**src/rtl/legv8_pkg.sv**
```systemverilog
// Shared types and constants for the LEGv8 multicycle controller: state encoding,
// opcode patterns, ALU control codes and the instruction classes seen by the FSM.
package legv8_pkg;

    typedef enum logic [3:0] {
        ST_FETCH  = 4'd0,
        ST_DECODE = 4'd1,
        ST_EXEC_R = 4'd2,
        ST_WB_R   = 4'd3,
        ST_ADDR   = 4'd4,
        ST_MEM_RD = 4'd5,
        ST_MEM_WR = 4'd6,
        ST_WB_LD  = 4'd7,
        ST_CBZ_EX = 4'd8,
        ST_FAULT  = 4'd15
    } state_t;

    typedef enum logic [2:0] {
        CLS_R   = 3'd0,
        CLS_LD  = 3'd1,
        CLS_ST  = 3'd2,
        CLS_CBZ = 3'd3,
        CLS_ILL = 3'd4
    } op_class_t;

    localparam logic [10:0] OP_LDUR = 11'b11111000010;
    localparam logic [10:0] OP_STUR = 11'b11111000000;
    localparam logic [10:0] OP_ADD  = 11'b10001011000;
    localparam logic [10:0] OP_SUB  = 11'b11001011000;
    localparam logic [10:0] OP_AND  = 11'b10001010000;
    localparam logic [10:0] OP_ORR  = 11'b10101010000;

    // CBZ is a wildcard pattern: the low three opcode bits belong to the
    // branch offset, so they are masked out before comparing.
    localparam logic [10:0] OP_CBZ      = 11'b10110100000;
    localparam logic [10:0] OP_CBZ_MASK = 11'b11111111000;

    localparam logic [1:0] ALU_ADD   = 2'b00;
    localparam logic [1:0] ALU_PASSB = 2'b01;
    localparam logic [1:0] ALU_FUNCT = 2'b10;

    function automatic logic op_is_cbz(input logic [10:0] op);
        return (op & OP_CBZ_MASK) == OP_CBZ;
    endfunction

    function automatic logic is_req_state(input state_t s);
        return (s == ST_FETCH) || (s == ST_MEM_RD) || (s == ST_MEM_WR);
    endfunction

endpackage

```
**src/rtl/legv8_op_class.sv**
```systemverilog
// Combinational opcode classifier: maps instr[31:21] onto the instruction class
// that steers the control FSM out of DECODE and ADDR.
module legv8_op_class
    import legv8_pkg::*;
(
    input  logic [10:0] op,
    output op_class_t   op_class
);

    // Everything that is not an exact LDUR/STUR/R-format match or a CBZ
    // pattern match is illegal.
    always_comb begin
        op_class = CLS_ILL;
        if (op_is_cbz(op)) begin
            op_class = CLS_CBZ;
        end else begin
            case (op)
                OP_LDUR:                        op_class = CLS_LD;
                OP_STUR:                        op_class = CLS_ST;
                OP_ADD, OP_SUB, OP_AND, OP_ORR: op_class = CLS_R;
                default:                        op_class = CLS_ILL;
            endcase
        end
    end

endmodule

```
**src/rtl/legv8_mc_ctrl.sv**
```systemverilog
// Multicycle control FSM for the LEGv8 datapath with a variable-latency memory
// handshake and a per-access watchdog that drops the controller into FAULT.
module legv8_mc_ctrl
    import legv8_pkg::*;
#(
    parameter int TO_CYCLES = 16,
    parameter int CW        = 8
) (
    input  logic        clk,
    input  logic        reset,
    input  logic [10:0] op,
    input  logic        zero,
    input  logic        mem_ack,
    output logic        mem_req,
    output logic        mem_we,
    output logic        iord,
    output logic        ir_write,
    output logic        pc_write,
    output logic        pc_src,
    output logic        reg2loc,
    output logic        alu_src,
    output logic [1:0]  alu_op,
    output logic        reg_write,
    output logic        mem_to_reg,
    output logic        fault,
    output logic [3:0]  state_o
);

    localparam logic [CW-1:0] TO_LAST = CW'(TO_CYCLES - 1);

    state_t        state;
    state_t        state_next;
    op_class_t     op_class;
    logic [CW-1:0] to_cnt;
    logic [CW-1:0] to_cnt_next;
    logic          waiting;
    logic          timeout;

    legv8_op_class u_op_class (
        .op       (op),
        .op_class (op_class)
    );

    always_ff @(posedge clk) begin
        if (reset) begin
            state  <= ST_FETCH;
            to_cnt <= '0;
        end else begin
            state  <= state_next;
            to_cnt <= to_cnt_next;
        end
    end

    // The counter holds the number of unanswered request cycles so far; the
    // cycle that would make it TO_CYCLES is the last one a request may live,
    // and an ack in that same cycle still completes normally.
    always_comb begin
        waiting     = is_req_state(state) && !mem_ack;
        timeout     = waiting && (to_cnt == TO_LAST);
        to_cnt_next = waiting ? to_cnt + CW'(1) : '0;
    end

    always_comb begin
        state_next = state;
        mem_req    = 1'b0;
        mem_we     = 1'b0;
        iord       = 1'b0;
        ir_write   = 1'b0;
        pc_write   = 1'b0;
        pc_src     = 1'b0;
        reg2loc    = 1'b0;
        alu_src    = 1'b0;
        alu_op     = ALU_ADD;
        reg_write  = 1'b0;
        mem_to_reg = 1'b0;
        fault      = 1'b0;
        state_o    = state;

        case (state)
            ST_FETCH: begin
                mem_req = 1'b1;
                if (mem_ack) begin
                    ir_write   = 1'b1;
                    pc_write   = 1'b1;
                    state_next = ST_DECODE;
                end else if (timeout) begin
                    state_next = ST_FAULT;
                end
            end
            ST_DECODE: begin
                reg2loc = (op_class == CLS_ST) || (op_class == CLS_CBZ);
                case (op_class)
                    CLS_LD, CLS_ST: state_next = ST_ADDR;
                    CLS_CBZ:        state_next = ST_CBZ_EX;
                    CLS_R:          state_next = ST_EXEC_R;
                    default:        state_next = ST_FAULT;
                endcase
            end
            ST_EXEC_R: begin
                alu_op     = ALU_FUNCT;
                state_next = ST_WB_R;
            end
            ST_WB_R: begin
                reg_write  = 1'b1;
                state_next = ST_FETCH;
            end
            ST_ADDR: begin
                alu_src    = 1'b1;
                alu_op     = ALU_ADD;
                state_next = (op_class == CLS_ST) ? ST_MEM_WR : ST_MEM_RD;
            end
            ST_MEM_RD: begin
                mem_req = 1'b1;
                iord    = 1'b1;
                if (mem_ack) begin
                    state_next = ST_WB_LD;
                end else if (timeout) begin
                    state_next = ST_FAULT;
                end
            end
            ST_MEM_WR: begin
                mem_req = 1'b1;
                mem_we  = 1'b1;
                iord    = 1'b1;
                reg2loc = 1'b1;
                if (mem_ack) begin
                    state_next = ST_FETCH;
                end else if (timeout) begin
                    state_next = ST_FAULT;
                end
            end
            ST_WB_LD: begin
                reg_write  = 1'b1;
                mem_to_reg = 1'b1;
                state_next = ST_FETCH;
            end
            ST_CBZ_EX: begin
                reg2loc    = 1'b1;
                alu_op     = ALU_PASSB;
                pc_write   = zero;
                pc_src     = zero;
                state_next = ST_FETCH;
            end
            ST_FAULT: begin
                fault      = 1'b1;
                state_next = ST_FAULT;
            end
            default: begin
                state_next = ST_FAULT;
            end
        endcase

        // While reset is held every output is forced quiet, whatever state
        // the register happens to contain.
        if (reset) begin
            mem_req    = 1'b0;
            mem_we     = 1'b0;
            iord       = 1'b0;
            ir_write   = 1'b0;
            pc_write   = 1'b0;
            pc_src     = 1'b0;
            reg2loc    = 1'b0;
            alu_src    = 1'b0;
            alu_op     = ALU_ADD;
            reg_write  = 1'b0;
            mem_to_reg = 1'b0;
            fault      = 1'b0;
            state_o    = 4'd0;
        end
    end

endmodule

```
**config.mk**
```make
export PLATFORM = asap7
export DESIGN_NAME = legv8_mc_ctrl
export DESIGN_NICKNAME = d
export VERILOG_FILES = /design/src/rtl/legv8_pkg.sv /design/src/rtl/legv8_op_class.sv /design/src/rtl/legv8_mc_ctrl.sv
export SDC_FILE = /design/constraint.sdc
export NUM_CORES = 1
export LEC_CHECK = 0
export ABC_AREA = 1
export BUFFER_PORTS_ARGS = -buffer_cell BUFx2_ASAP7_75t_R
export CAP_MARGIN = 20
export CORE_MARGIN = 2
export CORE_UTILIZATION = 49
export CORNER = BC
export CTS_CLUSTER_DIAMETER = 20
export DETAILED_ROUTE_END_ITERATION = 12
export PLACE_DENSITY = 0.79
export SLEW_MARGIN = 25
export SYNTH_ARGS = -nofsm -noshare
export SYNTH_HDL_FRONTEND = slang
export SYNTH_SLANG_ARGS = --single-unit
```
**constraint.sdc**
```tcl
# times in ps, capacitances in fF
create_clock -name clk -period 180 [get_ports clk]
set_input_delay 36 -clock clk [delete_from_list [all_inputs] [get_ports clk]]
set_output_delay 36 -clock clk [all_outputs]
set_load 5 [all_outputs]
```
==> impl_metrics.py, run 1 <==
metrics = {
    "sta": {
        "rsz0062_at_grt": "true",
        "fin_setup_tns_ps": -452,
        "fin_ws_ps": -30.4,
        "max-slew-margin-rel_pct": 85.6,
        "fmaxAchievable_mhz": 4750,
        "fin_crit_ps": 210,
        "final.setup_skew_ps": 2.01,
        "tightest_slew_ps": 46.1,
        "post-route-period-util_pct": 117,
        "hold_viol": 0,
        "drv_slew": 0,
        "setup_viol": 24,
    },
    "outcome": {
        "failed_checks": "negative setup slack",
        "outcome": "finished, violations left",
    },
    "layout": {
        "num_antenna_cells": 0,
        "syn_to_final_growth_pct": 43.5,
        "layout_commonest_cell": "BUFx3",
        "finalNetCount": 234,
        "mostFrequentLayoutCells": "BUFx3, NOR2x1, BUFx2, NAND2x1, INVx1",
        "num-fill-cells": 170,
        "drive_above_1_share_pct": 46.8,
        "register_area_um2": 3.54,
        "final_area_um2": 24.2,
        "layout.cells.non_filler": 260,
        "multi_input_area_um2": 12.3,
    },
    "critical_path": {
        "rr_endpoint": "to_cnt[6]",
        "end_kind": "primary output",
        "criticalPathCategory": "reg -> out",
        "max_stage_delay_ps": 56,
        "regToRegSetupSlack_ps": -19,
        "crit_path_top_delay_cell": "DFFHQNx2",
        "critPathBufInv": 4,
        "critPathTopFamily": "flip-flops",
        "crit_path_max_fanout": 4,
        "start_kind": "register",
        "r2r-start": "state[1]",
        "reg2reg_depth": 9,
        "arrival_ps": 174,
        "critPathRequiredTime_ps": 144,
        "cp_common_cell": "BUFx6f",
        "path_cells": "BUFx6f -> INVx4 -> BUFx6f -> AND3x1 -> AND2x2 -> BUFx6f",
    },
    "floorplan": {
        "die_w_um": 9.87,
        "initial_core_util_pct": 51.5,
        "ioPinCount": 32,
        "core_area_um2": 32.8,
        "rows": 21,
        "die-area_um2": 97.4,
        "die_h_um": 9.87,
    },
    "synthesis": {
        "synth.cell_area_um2": 16.9,
        "yosysWarnings": 1,
        "ys_seq_area_share_pct": 20.7,
        "syn_inst": 152,
        "ys_ff_latch": 12,
        "postSynthAreaPerCell_um2": 0.111,
        "syn_nets": 167,
        "yosysTopAreaCellShare_pct": 20.7,
        "synthTopCellsByArea": "DFFHQNx1, NOR2x1, NAND2x1, OAI21x1, AOI21x1",
        "synth_cell_type_count": 29,
        "synth_top_area_cell": "DFFHQNx1",
    },
    "placement": {
        "gp_congestion": 0.495,
        "hpwl_um": 336,
        "port_buffers": 31,
        "placed_cell_area_um2": 22.4,
        "dp_cells": 247,
        "place_ws_ps": -2.07,
    },
    "worst_hold_path": {
        "min-delay-start": "reset",
        "hold_class": "in -> reg",
        "hold_end": "state[3]",
        "hold_path_depth": 3,
    },
    "drt": {
        "drtIter0Drc": 6,
        "dr.pass1.iters": 2,
        "ant_nets": 0,
        "num_vias": 1444,
        "vias_per_cell": 5.55,
        "drc": 0,
        "wl_per_cell_um": 1.50,
        "wl_um": 390,
    },
    "pwr": {
        "ir_drop_v": 0.0221,
        "totalPowerFinal_mw": 0.768,
        "p_per_area_nw_per_um2": 31700,
        "p_leak_nw": 16.4,
    },
    "clock_tree": {
        "clock_latency_ps": 31,
        "ctsLongestPathBuffers": 2,
        "clock_sink_count": 12,
        "htreeDepth": 1,
        "cts.clk_slew.worst_paths_ps": 18,
        "cts_buffers": 3,
        "cts_tree": "done",
        "cts-root-buf": "BUFx2",
        "hold_buffers": 0,
    },
    "run": {
        "max-cap-violations": 0,
    },
    "global_routing": {
        "grt_max_degree": 9,
        "grt_pass1_wl_um": 669,
        "grtUsageTotal_pct": 5.13,
        "grt-ovfl-total": 0,
        "grt_pass1_vias": 1492,
    },
}
[routing by layer]
| layer | track usage (%) | part of all wire (%) | vias up | routed length [um] |
|---|---|---|---|---|
| M7 | 0 | 0 | - | 0 |
| M6 | 0 | 0 | 0 | 0 |
| M5 | 2.00 | 3.8 | 0 | 15 |
| M4 | 1.19 | 7.4 | 13 | 29 |
| M3 | 11.3 | 52 | 63 | 203 |
| M2 | 10.2 | 36 | 745 | 140 |
| M1 | - | - | 623 | - |
[timing repair]
item                                    4_1_cts  5_1_grt
cloned                                        0        0
endpoints found under the setup margin       13       26
setup buffers                                 8        1
resized for setup                            23        5
pin swaps                                    10        2
[worst reg2reg max path, stage by stage, from the launching register on]
cell and delay (ps):
DFFHQNx2 56, BUFx6f 20, INVx4 5, NAND2x1 11
AOI21x1 16, BUFx3 17, OAI21x1 15, NOR2x2 23
OAI21x1 14, AOI21x1 11
[area by class of cell]
type | instances | share of cell area (%)
multi-input combinational | 115 | 50.9
timing repair buffer | 65 | 23.4
sequential | 12 | 14.6
tap | 42 | 5.05
inverter | 22 | 4.63
clock buffer | 4 | 1.38
[state kept, by name, indices dropped and copies added (netlist names)]
name,cells
to_cnt,8
state,4
[worst max path at each step]
stage	start	to	slack, ps	cells after the start
floorplan	state[0]	mem_to_reg	1	3
global placement	state[0]	to_cnt[3]	0.7	7
detailed placement	op[9]	reg2loc	-2	8
CTS	state[1]	alu_src	-29	5
global route	state[1]	alu_op[1]	-35	6
finish	state[1]	mem_to_reg	-30	6
[metrics by stage]
stage,hold WS [ps],util (%)
final,37.3,74.0
after global routing,38.0,74.0
after CTS,35.6,73.3
after detailed placement,44.9,68.3
after global placement,44.4,68.3
after floorplan,43.5,-
[cells by family after synthesis]
family / synth area share, %
compound gates: 20.3
xor+xnor: 0.950
buf+inv: 8.03
flops: 20.7
simple gates: 50.0
[cell usage after synthesis]
master    instances
OA21x2            1
NAND2x2           2
NOR2x2            2
NAND3x1           3
OAI21x1          12
AND5x1            1
BUFx2             1
DFFHQNx1         12
INVx3             2
AND4x1            2
NOR3x2            1
AO21x1            4
NAND2x1          23
INVx2             1
OR4x1             3
AND3x1           10
NOR2x1           24
NOR3x1            3
OA22x2            1
AND2x2            7
XOR2x2            1
OR2x2             1
AOI21x1          11
OAI22x1           1
BUFx3             1
BUFx4f            1
AND2x4            2
INVx4             1
INVx1            18
[power breakdown]
group	internal (mW)	total, mW	switching [mW]	leakage [nW]
combinational	0.243	0.538	0.295	14.1
clock	0.0358	0.0715	0.0357	0.217
sequential	0.133	0.158	0.0256	2.08
Note: power is estimated with default switching activity, not from simulation.
==> inputs of run 2 (changes only) <==
--- a/config.mk
+++ b/config.mk
@@ -9,11 +9,11 @@
 export BUFFER_PORTS_ARGS = -buffer_cell BUFx2_ASAP7_75t_R
 export CAP_MARGIN = 20
 export CORE_MARGIN = 2
-export CORE_UTILIZATION = 49
+export CORE_UTILIZATION = 54
 export CORNER = BC
 export CTS_CLUSTER_DIAMETER = 20
 export DETAILED_ROUTE_END_ITERATION = 12
-export PLACE_DENSITY = 0.79
+export PLACE_DENSITY = 0.82
 export SLEW_MARGIN = 25
 export SYNTH_ARGS = -nofsm -noshare
 export SYNTH_HDL_FRONTEND = slang
==> constraint.sdc (replaced) <==
# times in ps, capacitances in fF
create_clock -name clk -period 240 [get_ports clk]
set_input_delay 48 -clock clk [delete_from_list [all_inputs] [get_ports clk]]
set_output_delay 48 -clock clk [all_outputs]
set_load 5 [all_outputs]
==> impl_metrics.py, run 2 (synthesized netlist as in run 1, its figures left out) <==
metrics = {
    "layout": {
        "layout_commonest_cell": "BUFx2",
        "layout.cells.non_filler": 226,
        "drive_above_1_share_pct": 33.3,
        "largest_reg_flops": 8,
        "num_antenna_cells": 0,
        "top_regs": "to_cnt x8, state x4",
        "mostFrequentLayoutCells": "BUFx2, NOR2x1, NAND2x1, INVx1, OAI21x1",
        "top_register": "to_cnt",
        "finalNetCount": 203,
        "syn_to_final_growth_pct": 21.8,
    },
    "sta": {
        "max-slew-margin-rel_pct": 85.6,
        "post-route-period-util_pct": 97.7,
        "drv_slew": 0,
        "hold_viol": 0,
        "tightest_slew_ps": 46.1,
        "fmaxAchievable_mhz": 4260,
        "fin_crit_ps": 235,
        "fin_ws_ps": 5.48,
        "fin_setup_tns_ps": 0,
        "setup_viol": 0,
        "final.setup_skew_ps": 1.85,
        "rsz0062_at_grt": "true",
    },
    "floorplan": {
        "initial_core_util_pct": 56.8,
        "die-area_um2": 92.0,
        "ioPinCount": 32,
        "core_area_um2": 29.7,
        "die_w_um": 9.59,
        "rows": 20,
        "die_h_um": 9.59,
    },
    "run": {
        "max-cap-violations": 0,
    },
    "global_routing": {
        "grt_pass1_vias": 1278,
        "grt_pass1_wl_um": 559,
        "grt-ovfl-total": 0,
        "grt_max_degree": 9,
        "grtUsageTotal_pct": 4.61,
    },
    "clock_tree": {
        "cts.clk_slew.worst_paths_ps": 15,
        "clock_latency_ps": 30,
        "hold_buffers": 0,
        "cts_buffers": 3,
        "clock_sink_count": 12,
        "cts-root-buf": "BUFx2",
        "htreeDepth": 1,
        "ctsLongestPathBuffers": 2,
        "cts_tree": "done",
    },
    "pwr": {
        "p_seq_share_pct": 26.5,
        "p_leak_nw": 12.3,
        "comb_power_share_pct": 64.5,
        "p_sw_share_pct": 51.2,
        "p_int_mw": 0.220,
        "ir_drop_v": 0.0121,
        "clkPwrFrac_pct": 9.0,
        "p_sw_mw": 0.231,
        "p_per_area_nw_per_um2": 21900,
    },
    "drt": {
        "wl_um": 325,
        "dr.pass1.iters": 2,
        "vias_per_cell": 5.64,
        "wl_per_cell_um": 1.44,
        "num_vias": 1274,
        "drc": 0,
        "ant_nets": 0,
        "drtIter0Drc": 2,
    },
    "critical_path": {
        "path_cells": "NAND2x1 -> BUFx3 -> NOR2x2 -> AND2x2 -> AO21x1 -> BUFx2",
        "regToRegSetupSlack_ps": 64,
        "crit_path_top_delay_cell": "DFFHQNx2",
        "critPathTopFamily": "flip-flops",
        "max_stage_delay_ps": 53,
        "rr_endpoint": "to_cnt[6]",
        "arrival_ps": 187,
        "r2r-start": "state[0]",
        "end_kind": "primary output",
        "critPathRequiredTime_ps": 192,
        "critPathBufInv": 2,
        "reg2reg_depth": 7,
        "start_kind": "register",
        "criticalPathCategory": "reg -> out",
        "crit_path_max_fanout": 5,
    },
    "worst_hold_path": {
        "hold_class": "reg -> reg",
        "hold_end": "to_cnt[1]",
        "min-delay-start": "to_cnt[1]",
        "hold_path_depth": 2,
    },
    "outcome": {
        "outcome": "complete, no violations",
    },
    "placement": {
        "place_ws_ps": 26.2,
        "hpwl_um": 294,
        "dp_cells": 223,
        "port_buffers": 31,
        "gp_congestion": 0.494,
    },
}
## run 2: cell count changes in the layout (fill, tap and decap cells not counted), moves of 2 or more
cell	previous run	this run
INVx2	4	1
BUFx6f	4	0
NOR2x1	22	24
NOR2x2	4	2
BUFx3	41	3
BUFx4f	2	0
INVx1	15	18
BUFx2	22	34
NAND2x2	4	2
NAND2x1	21	23
## run 2: cell type report
type	instances	area, um2
clock buffers	3	0.219
fillers	191	9.19
inverters	22	1.08
multi-input cells	115	12.0
flip-flops and latches	12	3.54
well taps	40	1.17
repair buffers	34	2.52
## run 2: stage by stage
step / total power, mW / util [%] / hold WS (ps) / area, um2
detailed placement: 0.413 / 68.2 / 45.7 / 20.3
global placement: 0.410 / 68.2 / 44.3 / 20.3
global route: 0.470 / 69.1 / 47.9 / 20.6
CTS: 0.452 / 69.0 / 45.9 / 20.5
floorplan: 0.360 / - / 43.5 / 16.9
finish: 0.451 / 69.1 / 45.5 / 20.6
## run 2: timing repair
item / in CTS / in global routing
hold endpoints to repair: 0 / 0
resized for setup: 0 / 3
setup buffers: 0 / 0
endpoints found under the setup margin: 0 / 3
## run 2: worst max-delay path by stage
stage                        start       end  slack [ps]  depth (start not counted)
after floorplan           state[1]  pc_write          35                          4
after global placement       op[3]   reg2loc          30                          8
after detailed placement     op[3]   reg2loc          26                          8
after CTS                 state[1]   mem_req           2                          6
after global routing      state[0]   mem_req        -0.7                          6
final                     state[0]   mem_req           5                          6
## run 2: worst reg2reg max path: cells and delay by family (launching register included)
family	cells	stage delay [ps]
buffers and inverters	1	12
and+or+nand+nor	2	39
DFF	1	53
AOI/OAI and AO/OA	4	63
## run 2: metal layers
layer  track usage (%)  vias up  routed length (um)
M2                9.70      645                 125
M5                1.46        0                  13
M3                9.17       57                 152
M6                   0        0                   0
M1                   -      560                   -
M7                   0        -                   0
M4                2.12       12                  33
## run 2: power groups by stage
stage               clock, mW  combinational [mW]  sequential [mW]
floorplan                   0               0.243            0.117
global placement            0               0.290            0.120
detailed placement          0               0.292            0.120
CTS                    0.0409               0.293            0.118
global route           0.0447               0.305            0.120
finish                 0.0405               0.291            0.120
